`src/rtl/ser_pkg.sv`:
```
// Shared constants, FSM state type and PRBS7 helpers for the word serializer.
// The PRBS helpers are only referenced when SER_PRBS_IDLE_EN is defined.
package ser_pkg;

  localparam int DIN_W_DEF = 32;
  localparam int OUT_W_DEF = 8;
  localparam int CNT_W_DEF = 16;
  localparam logic [7:0] IDLE_PAT_DEF = 8'hBC;
  localparam int RATIO = DIN_W_DEF / OUT_W_DEF;

  typedef enum logic [0:0] {
    ST_IDLE  = 1'b0,
    ST_SHIFT = 1'b1
  } ser_state_e;

  // x^7 + x^6 + 1: the new bit is the XOR of the two oldest state bits.
  localparam logic [6:0] PRBS7_SEED  = 7'h7F;
  localparam int         PRBS7_TAP_A = 6;
  localparam int         PRBS7_TAP_B = 5;

  function automatic logic [6:0] prbs7_adv(input logic [6:0] s, input int n);
    logic [6:0] r;
    r = s;
    for (int i = 0; i < n; i++) begin
      r = {r[5:0], r[PRBS7_TAP_A] ^ r[PRBS7_TAP_B]};
    end
    return r;
  endfunction

  function automatic logic [63:0] prbs7_slice(input logic [6:0] s, input int n);
    logic [6:0]  r;
    logic [63:0] o;
    r = s;
    o = '0;
    for (int i = 0; i < n && i < 64; i++) begin
      o[i] = r[PRBS7_TAP_A] ^ r[PRBS7_TAP_B];
      r    = {r[5:0], o[i]};
    end
    return o;
  endfunction

endpackage

```
`src/rtl/prbs7_gen.sv`:
```
// Parallel PRBS7 generator: slice_o is the next OUT_W sequence bits (bit 0 first).
// The state advances by OUT_W steps whenever en_i is high.
module prbs7_gen
  import ser_pkg::*;
#(
  parameter int OUT_W = OUT_W_DEF
) (
  input  logic             clk,
  input  logic             rst_n,
  input  logic             en_i,
  output logic [OUT_W-1:0] slice_o
);

  // The slice for the seed itself is shown by the parent while in reset,
  // so the register starts one slice further along.
  localparam logic [6:0] RST_STATE = prbs7_adv(PRBS7_SEED, OUT_W);

  logic [6:0] lfsr_q;
  logic [6:0] lfsr_d;

  always_comb begin
    lfsr_d  = lfsr_q;
    slice_o = '0;
    for (int i = 0; i < OUT_W; i++) begin
      slice_o[i] = lfsr_d[PRBS7_TAP_A] ^ lfsr_d[PRBS7_TAP_B];
      lfsr_d     = {lfsr_d[5:0], slice_o[i]};
    end
  end

  always_ff @(posedge clk or negedge rst_n) begin
    if (!rst_n) begin
      lfsr_q <= RST_STATE;
    end else if (en_i) begin
      lfsr_q <= lfsr_d;
    end
  end

endmodule

```
`src/rtl/word_serializer.sv`:
```
// Word-to-slice serializer with a one-word holding register and underrun counter.
// Define SER_PRBS_IDLE_EN to fill idle slices with PRBS7 instead of IDLE_PAT.
module word_serializer
  import ser_pkg::*;
#(
  parameter int               DIN_W    = DIN_W_DEF,
  parameter int               OUT_W    = OUT_W_DEF,
  parameter logic [OUT_W-1:0] IDLE_PAT = OUT_W'(IDLE_PAT_DEF),
  parameter int               CNT_W    = CNT_W_DEF
) (
  input  logic             clk,
  input  logic             rst_n,
  input  logic [DIN_W-1:0] din,
  input  logic             din_valid,
  output logic             din_ready,
  output logic [OUT_W-1:0] dout,
  output logic             sof,
  output logic             idle,
  output logic [CNT_W-1:0] underrun_cnt,
  input  logic             clr_cnt
);

  localparam int            SLICES = DIN_W / OUT_W;
  localparam int            CW     = (SLICES > 1) ? $clog2(SLICES) : 1;
  localparam logic [CW-1:0] LAST   = CW'(SLICES - 1);

  ser_state_e       state_q;
  logic [CW-1:0]    cnt_q;
  logic [DIN_W-1:0] shreg_q;
  logic [DIN_W-1:0] hold_q;
  logic             hold_v_q;
  logic [OUT_W-1:0] dout_q;
  logic             sof_q;
  logic             idle_q;
  logic [CNT_W-1:0] ucnt_q;

  logic             xfer;
  logic             last_slice;
  logic             underrun;
  logic [OUT_W-1:0] fill;

  assign din_ready  = ~hold_v_q;
  assign xfer       = din_valid & din_ready;
  assign last_slice = (state_q == ST_SHIFT) && (cnt_q == LAST);
  assign underrun   = last_slice && !hold_v_q && !xfer;

`ifdef SER_PRBS_IDLE_EN
  localparam logic [63:0]      RST_FILL_W = prbs7_slice(PRBS7_SEED, OUT_W);
  localparam logic [OUT_W-1:0] RST_FILL   = RST_FILL_W[OUT_W-1:0];

  // Only cycles that will actually show idle fill consume PRBS bits.
  logic fill_adv;
  assign fill_adv = underrun || ((state_q == ST_IDLE) && !xfer);

  prbs7_gen #(
    .OUT_W(OUT_W)
  ) u_prbs (
    .clk    (clk),
    .rst_n  (rst_n),
    .en_i   (fill_adv),
    .slice_o(fill)
  );
`else
  localparam logic [OUT_W-1:0] RST_FILL = IDLE_PAT;
  assign fill = IDLE_PAT;
`endif

  // dout always shows the slice for the current cnt_q; shreg keeps the
  // not-yet-sent slices right-aligned so slice k+1 sits at [2*OUT_W-1:OUT_W].
  always_ff @(posedge clk or negedge rst_n) begin
    if (!rst_n) begin
      state_q  <= ST_IDLE;
      cnt_q    <= '0;
      shreg_q  <= '0;
      hold_q   <= '0;
      hold_v_q <= 1'b0;
      dout_q   <= RST_FILL;
      sof_q    <= 1'b0;
      idle_q   <= 1'b1;
      ucnt_q   <= '0;
    end else begin
      sof_q <= 1'b0;
      case (state_q)
        ST_IDLE: begin
          if (xfer) begin
            shreg_q <= din;
            dout_q  <= din[OUT_W-1:0];
            sof_q   <= 1'b1;
            idle_q  <= 1'b0;
            cnt_q   <= '0;
            state_q <= ST_SHIFT;
          end else begin
            dout_q <= fill;
            idle_q <= 1'b1;
          end
        end
        ST_SHIFT: begin
          if (cnt_q != LAST) begin
            shreg_q <= shreg_q >> OUT_W;
            dout_q  <= shreg_q[2*OUT_W-1:OUT_W];
            cnt_q   <= cnt_q + 1'b1;
            if (xfer) begin
              hold_q   <= din;
              hold_v_q <= 1'b1;
            end
          end else if (hold_v_q) begin
            shreg_q  <= hold_q;
            dout_q   <= hold_q[OUT_W-1:0];
            sof_q    <= 1'b1;
            hold_v_q <= 1'b0;
            cnt_q    <= '0;
          end else if (xfer) begin
            shreg_q <= din;
            dout_q  <= din[OUT_W-1:0];
            sof_q   <= 1'b1;
            cnt_q   <= '0;
          end else begin
            dout_q  <= fill;
            idle_q  <= 1'b1;
            cnt_q   <= '0;
            state_q <= ST_IDLE;
          end
        end
        default: state_q <= ST_IDLE;
      endcase

      if (clr_cnt) begin
        ucnt_q <= '0;
      end else if (underrun && (ucnt_q != '1)) begin
        ucnt_q <= ucnt_q + 1'b1;
      end
    end
  end

  assign dout         = dout_q;
  assign sof          = sof_q;
  assign idle         = idle_q;
  assign underrun_cnt = ucnt_q;

endmodule

```
`config.mk`:
```
export PLATFORM = ihp-sg13g2
export DESIGN_NAME = word_serializer
export DESIGN_NICKNAME = d
export VERILOG_FILES = /design/src/rtl/ser_pkg.sv /design/src/rtl/prbs7_gen.sv /design/src/rtl/word_serializer.sv
export SDC_FILE = /design/constraint.sdc
export NUM_CORES = 1
export LEC_CHECK = 0
export ABC_CLOCK_PERIOD_IN_PS = 1400
export BUFFER_PORTS_ARGS = -buffer_cell sg13g2_buf_2
export CAP_MARGIN = 30
export CORE_MARGIN = 30
export CORE_UTILIZATION = 41
export CTS_CLUSTER_DIAMETER = 80
export DETAILED_ROUTE_END_ITERATION = 8
export SLEW_MARGIN = 20
export SYNTH_ARGS = -nofsm -noshare
export SYNTH_HDL_FRONTEND = slang
export SYNTH_HIERARCHICAL = 1
export SYNTH_SLANG_ARGS = --single-unit
```
`constraint.sdc`:
```
create_clock -name clk -period 1.4 [get_ports clk]
set_clock_uncertainty 0.15 [all_clocks]
set_input_delay 0.28 -clock clk [delete_from_list [all_inputs] [get_ports clk]]
set_output_delay 0.28 -clock clk [all_outputs]
set_load 0.01 [all_outputs]
```
Yosys cells after proc, flatten, opt, wreduce, memory -nomap -nowiden --
Index checks and enable logic that the tools add are counted.
Cells by class: add/subtract/negate cells 2, multiply operators 0, divide/modulo/power cells 0, magnitude comparators 0, equal/unequal tests 8, shift operators 0, muxes and demuxes 26, bitwise logic cells 3, reductions and logical operators 10
Operators with widths (count):
- two-way mux 32 bit | 3
- one-hot mux 32 bit (2 select lines) | 1
- two-way mux 16 bit | 2
- two-way mux 8 bit | 3
- adder 16 x 1 -> 16 bit, second input constant | 1
- != test 16 bit, second input constant | 1
- one-hot mux 8 bit (2 select lines) | 1
- != test 2 bit, second input constant | 6
- two-way mux 1 bit | 10
- one-hot mux 1 bit (2 select lines) | 3
- AND reduction 3 bit | 2
- logical AND 1 bit | 4
- two-way mux 2 bit | 2
- one-hot mux 2 bit (2 select lines) | 1
- adder 2 x 1 -> 2 bit, second input constant | 1
- equality test 2 bit, second input constant | 1
- zero test 1 bit | 2
- inverter 1 bit | 2
- AND reduction 2 bit | 1
- nonzero test 2 bit | 1
- bitwise AND 1 bit | 1
Storage, ports and cells: flip-flop bits (word level) 94, bits in latches 0, bits in writable memories 0, ROM bits 0, input port bits 36, word-level logic and storage cells 58, memories kept 0

Depth between registers and ports, before layout --
Gate-level depths: netlist of the first run.
depth in word-level cells 7, gate-level depth with buffers 6, depth with buffers taken out 4

Worst setup path after synthesis of the first run --
Ideal clock, no wire load.
path kind register to register, start reg ucnt_q[4], in the netlist underrun_cnt[4], end reg ucnt_q[9], in the netlist underrun_cnt[9], data arrival time 1.008 ns, path slack 0.120 ns, cell stages (with the launch flop) 5, path through dfrbpq_1 > nand4_1 > or4_1 > nor3_1 > mux2_1
Between the ends: cells in the longest elaborated chain, start to end 3, elaborated cells between the ends (all ways) 6, those cells by class add/sub (1); eq/ne (1); mux (2); reduce/logical (2)
Ends and longest elaborated chain:
- start: declaration | RTL line word_serializer.sv:35 | logic [CNT_W-1:0] ucnt_q;
- start signal: assignment | RTL line word_serializer.sv:130 | ucnt_q <= ucnt_q + 1'b1;
- adder 16 x 1 -> 16 bit / != test 16 bit (equally long branches) | RTL line word_serializer.sv:130, word_serializer.sv:129
- two-way mux 16 bit / logical AND 1 bit (equally long branches) | RTL line word_serializer.sv:129 | end else if (underrun && (ucnt_q != '1)) begin
- two-way mux 16 bit / nonzero test 2 bit (equally long branches)
Several ways; a longest one is shown, not always the timed one. The select of a mux whose other input is x is not followed. A chain may end at the register's enable or synchronous reset.

Worst setup path after layout of the first run --
start reg cnt_q[0], end reg ucnt_q[10], in the netlist underrun_cnt[10]
Between the ends: cells in the longest elaborated chain, start to end 6
Ends and longest elaborated chain:
- start: declaration | RTL line word_serializer.sv:28 | logic [CW-1:0] cnt_q;
- start signal: assignment | RTL line word_serializer.sv:101 | cnt_q <= cnt_q + 1'b1;
- equality test 2 bit | RTL line word_serializer.sv:44 | assign last_slice = (state_q == ST_SHIFT) && (cnt_q == LAST);
- logical AND 1 bit | RTL line word_serializer.sv:44
- logical AND 1 bit (2 in a row) | RTL line word_serializer.sv:45 | assign underrun = last_slice && !hold_v_q && !xfer;
- logical AND 1 bit | RTL line word_serializer.sv:129
- nonzero test 2 bit (no source line)
No other way between the ends.

==> flow_summary.json, run 1 <==
{
  "routedWlPerCell_um": 26.5,
  "fp.dieH_um": 193,
  "metal3_wirelength_um": 6510,
  "drc_errors": 0,
  "p_leak_uw": 0.582,
  "cp_max_fo": 5,
  "drv_cap": 0,
  "port_buffers": 62,
  "syn_area_sq_um": 7240,
  "intPower_uw": 6440,
  "htree_levels": 4,
  "critPathMaxStageDelay_ns": 0.23,
  "hpwl_um": 11200,
  "clkPwrFrac_pct": 18.2,
  "n_fill_cell": 952,
  "gp_congestion": 0.500,
  "drtIter0Drc": 153,
  "dieArea_sq_um": 37200,
  "post_drt_via_cell_ratio": 5.89,
  "finalPower_uw": 8260,
  "final_cell_mix": "dfrbpq_1 (86), buf_2 (80), nand2_1 (65)",
  "cts-root-to-sink-buffers": 2,
  "cp_common_cell": "buf_1",
  "pre_cts_ws_ns": 0.00765,
  "antenna_found_initial": 0,
  "metal2_length_um": 7890,
  "row_count": 35,
  "grt_pass1_wl_um": 22700,
  "grt_pass1_vias": 3441,
  "switching_share_pct": 22.1,
  "hold_ws_ns": 0.0365,
  "worstPathArrival_ns": 1.42,
  "ir_drop_v": 0.0211,
  "final_nets": 578,
  "dp.cells": 484,
  "vias": 3239,
  "ios": 63,
  "core_area_sq_um": 17500,
  "cts_tree": "built",
  "ys_seq_area_share_pct": 58.2,
  "violations": "max-fanout violations",
  "grt_overflow": 0,
  "drive_above_1_share_pct": 20.2,
  "die_x_um": 193,
  "postSynthNetCount": 421,
  "grt_max_degree": 17,
  "power_density_nw_per_um2": 890,
  "tns_ns": 0,
  "dr.pass1.iters": 4,
  "worstMarginPinSlew_ns": 0.276,
  "power_frac_comb_pct": 23.2,
  "period_needed_ns": 1.35,
  "required_ns": 1.47,
  "critical_path.cell_chain": "nand3b_1, buf_1, or4_1, buf_1, nor4_1, nor3_1",
  "tap_cells": 0,
  "critPathLaunchType": "register",
  "crit_start": "cnt_q[0]",
  "fmax_mhz": 740,
  "routed_wl_um": 14600,
  "ant_nets": 0,
  "grt.total_usage_pct": 5.41,
  "slew_viol_final": 0,
  "wl_metal4_um": 181,
  "p_sw_uw": 1830,
  "synth.avg_cell_area_sq_um": 18.8,
  "timing.slew.headroom_pct": 89.0,
  "r2r-start": "cnt_q[0]",
  "clockRootBuffer": "buf_4",
  "cts.clk_slew.worst_paths_ns": 0.03,
  "slowest_stage": "dfrbpq_1",
  "final_common_cell": "dfrbpq_1",
  "crit_type": "reg -> reg",
  "status": "finished, violations left",
  "hold_viol": 0,
  "finalNonFillerCells": 550,
  "yosysUniqueCellTypes": 27,
  "endpoint_kind": "register",
  "initial_core_util_pct": 41.3,
  "seq_power_share_pct": 58.5,
  "antenna_cells": 0,
  "syn_to_final_growth_pct": 28.3,
  "ys_warn_count": 3,
  "drv_fanout": 1,
  "hold_path.class": "in -> async",
  "ys_ff_latch": 86,
  "r2r-end": "underrun_cnt[10]",
  "fin_ws_ns": 0.0493,
  "clock_latency_ns": 0.34,
  "synth_cells": 385,
  "setup_viol": 0,
  "cts_buffers": 17,
  "r2r_slack_ns": 0.05,
  "fin_crit_sh_pct": 96.5,
  "worstRegToRegCells": 6,
  "cts_sinks": 86
}
-- power groups by stage --
stage	clock network, uW	logic [uW]	registers (uW)
after floorplan	0	1200	4790
after global placement	0	1840	4860
after detailed placement	0	1870	4880
after CTS	1530	1940	4840
after global routing	1620	2140	4900
final	1510	1920	4840
-- critical path: cells and delay by family, from the launching register on --
kind | cells | cell delay, ns
buf+inv | 2 | 0.23
simple gates | 4 | 0.61
flops | 1 | 0.23
-- sequential cells by signal, indices dropped and copies added, names as in the netlist --
register and count:
shreg_q 24, sof 1, underrun_cnt 16, cnt_q 2, dout 8, idle 1
hold_q 32, state_q 1, hold_v_q 1
-- area by class of cell --
type                       instances  area [sq um]  share of cell area [%]
clock buffer                      17           392                    4.22
clock inverter                    10          54.4                   0.586
inverter                          25           136                    1.47
multi-input combinational        253          2740                    29.5
sequential                        86          4210                    45.4
timing repair buffer             159          1750                    18.9
-- metal layers --
| layer | up-vias | GRT usage [%] | share of wire (%) |
|---|---|---|---|
| Metal5 | - | 0 | 0 |
| Metal4 | 0 | 0.0362 | 1.2 |
| Metal3 | 41 | 8.69 | 45 |
| Metal2 | 1465 | 13.4 | 54 |
| Metal1 | 1733 | - | - |
-- cells by family (layout without fill, tap and decap cells) --
family	Yosys count	count (layout)	share of synthesized area, %
muxes	46	46	11.5
xor gates and xnor gates	1	1	0.201
AOI/OAI and AO/OA	36	36	5.01
buffers and inverters	46	211	4.11
DFF	86	86	58.2
and+or+nand+nor	170	170	20.9
-- what timing repair did --
action | 4_1_cts | 5_1_grt
hold buffers | 30 | 4
setup buffers | 0 | 5
resized for setup | 0 | 1
endpoints found under the hold margin | 34 | 4
setup endpoints to repair | 0 | 11
-- cells in the mapped netlist (all sizes together) --
library cell | instances | share of area [%]
dfrbpq | 86 | 58
nand2 | 65 | 6.5
mux2 | 46 | 12
nand3 | 30 | 3.8
inv | 25 | 1.9
buf | 21 | 2.2
nand4 | 19 | 2.9
o21ai | 14 | 1.8
nor2 | 11 | 1.1
a21oi | 10 | 1.3
nor3 | 10 | 1.3
a22oi | 9 | 1.3
nor2b | 8 | 1.0
nor4 | 8 | 1.4
nand3b | 7 | 1.2
nand2b | 3 | 0.38
a221oi | 2 | 0.40
and2 | 2 | 0.25
and4 | 2 | 0.40
or2 | 2 | 0.25
or3 | 2 | 0.35
a21o | 1 | 0.18
or4 | 1 | 0.20
xnor2 | 1 | 0.20
-- metrics by stage --
stage	cell area, sq um	utilization, %
floorplan	7240	-
global placement	8230	47.0
detailed placement	8230	47.0
CTS	9170	52.3
global route	9280	53.0
finish	9280	53.0
-- worst max path at each step --
stage	slack, ns	endpoint	depth (start not counted)
after floorplan	0.12	underrun_cnt[9]	4
after global placement	0.05	underrun_cnt[5]	5
after detailed placement	0.008	underrun_cnt[11]	6
after CTS	0.03	underrun_cnt[4]	4
after global routing	-0.003	underrun_cnt[8]	6
final	0.05	underrun_cnt[10]	6
Power figures use the tool's default switching activity.
==> inputs of run 2 (changes only) <==
--- a/config.mk
+++ b/config.mk
@@ -9,8 +9,8 @@
 export BUFFER_PORTS_ARGS = -buffer_cell sg13g2_buf_2
 export CAP_MARGIN = 30
 export CORE_MARGIN = 30
-export CORE_UTILIZATION = 41
-export CTS_CLUSTER_DIAMETER = 80
+export CORE_UTILIZATION = 40
+export CTS_CLUSTER_DIAMETER = 60
 export DETAILED_ROUTE_END_ITERATION = 8
 export SLEW_MARGIN = 20
 export SYNTH_ARGS = -nofsm -noshare
==> run 2 against run 1 <==
The flow still finishes with violations (max-fanout violations). Sequential share of layout area is 0.23 points higher. First-iteration DRC count decreased by 5.9%. Design area shrank 0.47%. Global-route usage decreased by 0.30 points. Flip-flop and latch count unchanged. Critical path depth did not move. Die area increased by 1.7%. Total power down 0.49%. Setup slack improved by 0.021 ns. Critical endpoint unchanged. Largest power group unchanged.
==> flow_summary.json, run 2 (synthesis results as in run 1) <==
{
  "initial_core_util_pct": 40.8,
  "violations": "max-fanout violations",
  "worstPathArrival_ns": 1.39,
  "clkPwrFrac_pct": 18.1,
  "seq_power_share_pct": 58.8,
  "grt_pass1_vias": 3479,
  "row_count": 35,
  "slew_viol_final": 0,
  "vias": 3237,
  "p_leak_uw": 0.592,
  "fp.dieH_um": 194,
  "fin_crit_sh_pct": 95.0,
  "drtIter0Drc": 144,
  "antenna_cells": 0,
  "grt_pass1_wl_um": 22600,
  "drv_cap": 0,
  "final_cell_mix": "dfrbpq_1 (85), buf_2 (78), nand2_1 (65)",
  "dp.cells": 489,
  "dieArea_sq_um": 37800,
  "setup_viol": 0,
  "routed_wl_um": 14400,
  "core_area_sq_um": 17700,
  "gp_congestion": 0.520,
  "required_ns": 1.46,
  "timing.slew.headroom_pct": 90.2,
  "hpwl_um": 11400,
  "drc_errors": 0,
  "cts.clk_slew.worst_paths_ns": 0.03,
  "post_drt_via_cell_ratio": 5.87,
  "fmax_mhz": 752,
  "final_common_cell": "dfrbpq_1",
  "finalNonFillerCells": 551,
  "routedWlPerCell_um": 26.1,
  "cts_tree": "built",
  "drv_fanout": 1,
  "intPower_uw": 6410,
  "grt_max_degree": 17,
  "period_needed_ns": 1.33,
  "power_density_nw_per_um2": 890,
  "cts-root-to-sink-buffers": 2,
  "hold_viol": 0,
  "endpoint_kind": "register",
  "worstMarginPinSlew_ns": 0.246,
  "regMostFlops": "hold_q",
  "ant_nets": 0,
  "critPathLaunchType": "register",
  "clockRootBuffer": "buf_4",
  "ios": 63,
  "drive_above_1_share_pct": 19.4,
  "n_fill_cell": 983,
  "grt_overflow": 0,
  "power_frac_comb_pct": 23.0,
  "dr.pass1.iters": 4,
  "cp_max_fo": 4,
  "final_nets": 579,
  "clock_latency_ns": 0.33,
  "p_sw_uw": 1820,
  "status": "finished, violations left",
  "crit_type": "reg -> reg",
  "switching_share_pct": 22.1,
  "port_buffers": 62,
  "cts_buffers": 17,
  "htree_levels": 4,
  "syn_to_final_growth_pct": 27.7,
  "grt.total_usage_pct": 5.11,
  "antenna_found_initial": 0,
  "cts_sinks": 86,
  "largest_reg_flops": 32,
  "ir_drop_v": 0.0131,
  "tns_ns": 0,
  "hold_path.class": "in -> async",
  "tap_cells": 0,
  "die_x_um": 194
}
run 2: cell count changes in the layout (fill, tap and decap cells not counted), sizes merged:
| cell | previous run | this run |
|---|---|---|
| buf | 142 | 143 |
run 2: per-layer routing:
layer,part of all wire [%],track usage [%],wire (um),vias to the layer above
Metal1,-,-,-,1737
Metal2,53,12.3,7570,1455
Metal3,45,8.56,6480,45
Metal4,2.2,0,319,0
Metal5,0,0,0,-
run 2: timing repair:
item / 4_1_cts / 5_1_grt
endpoints found under the hold margin: 38 / 1
hold buffers: 33 / 1
resized for setup: 0 / 3
endpoints found under the setup margin: 0 / 30
setup buffers: 0 / 1
run 2: per-stage QoR:
step | instance area (sq um) | hold WS [ns] | total power, uW | worst slack, ns | utilization (%)
final | 9240 | 0.0941 | 8220 | 0.0699 | 52.1
after detailed placement | 8210 | 0.129 | 6720 | 0.00254 | 46.4
after global routing | 9240 | 0.0741 | 8620 | -0.00364 | 52.1
after global placement | 8210 | 0.131 | 6670 | 0.0285 | 46.4
after floorplan | 7240 | 0.108 | 5990 | 0.120 | -
after CTS | 9200 | 0.00137 | 8280 | 0.0186 | 51.9
run 2: path summary, 6_finish.rpt:
path	start	endpoint	slack [ns]	depth (start not counted)
min in group clk	shreg_q[10]	dout[2]	0.13	1
max in group asynchronous	rst_n	hold_q[4]	0.69	3
max reg2reg	cnt_q[1]	underrun_cnt[10]	0.07	6
max	cnt_q[1]	underrun_cnt[10]	0.07	6
min	rst_n	hold_q[15]	0.09	2
min reg2reg	shreg_q[10]	dout[2]	0.13	1
run 2: cell type report:
type                            count  area [sq um]  share of cell area [%]
Clock inverter                     10          54.4                   0.589
Sequential cell                    86          4210                    45.6
Clock buffer                       17           392                    4.24
Timing Repair Buffer              160          1710                    18.5
Inverter                           25           136                    1.47
Multi-Input combinational cell    253          2740                    29.6
run 2: power by group through the flow:
stage	Sequential (uW)	Clock (uW)	Combinational (uW)
2_1_floorplan	4790	0	1200
3_3_place_gp	4860	0	1800
3_5_place_dp	4880	0	1840
4_1_cts	4840	1530	1910
5_1_grt	4900	1610	2110
6_report	4840	1490	1890
run 2: critical path: stages (launching register included):
cell,delay (ns)
dfrbpq_1,0.22
nand3b_1,0.16
buf_2,0.13
or4_1,0.22
buf_1,0.11
nor4_1,0.16
nor3_1,0.07
==> inputs of run 3 (changes only) <==
--- a/config.mk
+++ b/config.mk
@@ -9,9 +9,10 @@
 export BUFFER_PORTS_ARGS = -buffer_cell sg13g2_buf_2
 export CAP_MARGIN = 30
 export CORE_MARGIN = 30
-export CORE_UTILIZATION = 40
+export CORE_UTILIZATION = 51
 export CTS_CLUSTER_DIAMETER = 60
 export DETAILED_ROUTE_END_ITERATION = 8
+export PLACE_DENSITY = 0.78
 export SLEW_MARGIN = 20
 export SYNTH_ARGS = -nofsm -noshare
 export SYNTH_HDL_FRONTEND = slang
==> run 3 against run 2 <==
The flow still finishes with violations (max-fanout violations). Non-clock buffer count rose by 4. Clock power barely moved. Cell count rose by 0.73%. Critical path type unchanged. Critical endpoint is now shreg_q[12]. Clock-buffer cell count did not move.
==> flow_summary.json, run 3 (synthesis results as in run 1) <==
{
  "violations": "max-fanout violations",
  "routedWlPerCell_um": 26.4,
  "drv_fanout": 1,
  "gp_congestion": 0.510,
  "pre_cts_ws_ns": -0.0455,
  "crit_type": "reg -> reg",
  "cts_buffers": 17,
  "cp_common_cell": "nand2_1",
  "ios": 63,
  "slowest_stage": "dfrbpq_1",
  "final_cell_mix": "dfrbpq_1 (86), buf_2 (80), nand2_1 (64)",
  "grt_pass1_wl_um": 22800,
  "ir_drop_v": 0.0162,
  "worstRegToRegCells": 6,
  "critPathLaunchType": "register",
  "grt.total_usage_pct": 6.27,
  "required_ns": 1.47,
  "drv_cap": 0,
  "fin_ws_ns": 0.0795,
  "tap_cells": 0,
  "fmax_mhz": 757,
  "regMostFlops": "hold_q",
  "antenna_cells": 0,
  "ant_nets": 0,
  "antenna_found_initial": 0,
  "clockRootBuffer": "buf_4",
  "htree_levels": 4,
  "final_common_cell": "dfrbpq_1",
  "routed_wl_um": 14600,
  "fin_util_pct": 66.5,
  "hold_path.class": "in -> async",
  "cts-root-to-sink-buffers": 2,
  "worstMarginPinSlew_ns": 0.288,
  "finalPower_uw": 8260,
  "hold_viol": 0,
  "cts_tree": "built",
  "slew_viol_final": 0,
  "row_count": 31,
  "dp.cells": 488,
  "port_buffers": 62,
  "cp_num_buf_inv": 2,
  "power_density_nw_per_um2": 895,
  "die_x_um": 179,
  "tns_ns": 0,
  "final_nets": 583,
  "grt_overflow": 0,
  "critPathMaxStageDelay_ns": 0.23,
  "dr.pass1.iters": 4,
  "critPathTopFamily": "simple AND/OR/NAND/NOR gates",
  "period_needed_ns": 1.32,
  "hpwl_um": 11300,
  "grt_max_degree": 17,
  "fin_crit_sh_pct": 94.3,
  "worstPathArrival_ns": 1.39,
  "drc_errors": 0,
  "setup_viol": 0,
  "clock_latency_ns": 0.34,
  "largest_reg_flops": 32,
  "timing.slew.headroom_pct": 88.5,
  "rsz0062_at_grt": "no",
  "initial_core_util_pct": 52.1,
  "p_leak_uw": 0.362,
  "dieArea_sq_um": 32100,
  "cp.depth": 6,
  "syn_to_final_growth_pct": 27.6,
  "post_drt_via_cell_ratio": 6.04,
  "cp_max_fo": 8,
  "cts_sinks": 86,
  "vias": 3352,
  "drive_above_1_share_pct": 18.9,
  "cts.clk_slew.worst_paths_ns": 0.04,
  "fp.dieH_um": 179,
  "grt_pass1_vias": 3483,
  "finalNonFillerCells": 555,
  "critical_path.cell_chain": "nand2_1, nor3_1, buf_1, buf_2, nand2_1, nand4_1",
  "status": "finished, violations left",
  "core_area_sq_um": 13900,
  "drtIter0Drc": 134,
  "endpoint_kind": "register"
}
-- run 3: cell count changes in the layout (fill, tap and decap cells not counted), sizes merged --
cell  previous run  this run
buf            143       147
-- run 3: through the flow --
stage                     instance area (sq um)  hold WS [ns]
after floorplan                            7240         0.108
after global placement                     8160         0.124
after detailed placement                   8160         0.134
after CTS                                  9170       0.00128
after global routing                       9240        0.0283
final                                      9240        0.0545
-- run 3: power by group --
group          switching [uW]  internal (uW)
sequential                289           4550
combinational             950            957
clock                     633            883
total                    1870           6390
-- run 3: routing by layer --
layer	up-vias	wire length [um]	track usage (%)
Metal3	87	6080	9.54
Metal5	-	34	0
Metal4	2	498	0.0845
Metal1	1744	-	-
Metal2	1519	8020	16.2
-- run 3: area by class of cell --
type / count / area, sq um
Fill cell: 639 / 4660
Sequential cell: 86 / 4210
Multi-Input combinational cell: 253 / 2740
Timing Repair Buffer: 164 / 1700
Clock buffer: 17 / 392
Inverter: 25 / 136
Clock inverter: 10 / 54.4
-- run 3: repair_timing --
item                                    in CTS  in global routing
pin swaps                                    1                  1
endpoints found under the hold margin       39                  1
gates resized for setup                      0                  3
endpoints found under the setup margin       3                 23
hold buffers                                33                  1
setup buffers                                3                  3
-- run 3: path summary, 6_finish.rpt --
path	start	to	slack, ns
worst max register to register	cnt_q[0]	shreg_q[12]	0.08
worst min-delay path	rst_n	shreg_q[16]	0.05
min in group clk	shreg_q[11]	dout[3]	0.13
max in group asynchronous	rst_n	shreg_q[10]	0.66
worst max-delay path	cnt_q[0]	shreg_q[12]	0.08
worst min register to register	shreg_q[11]	dout[3]	0.13
-- run 3: worst register-to-register path, stage by stage (launching register included) --
cell and delay (ns):
dfrbpq_1 0.23, nand2_1 0.17, nor3_1 0.15, buf_1 0.19, buf_2 0.17, nand2_1 0.09
nand4_1 0.05
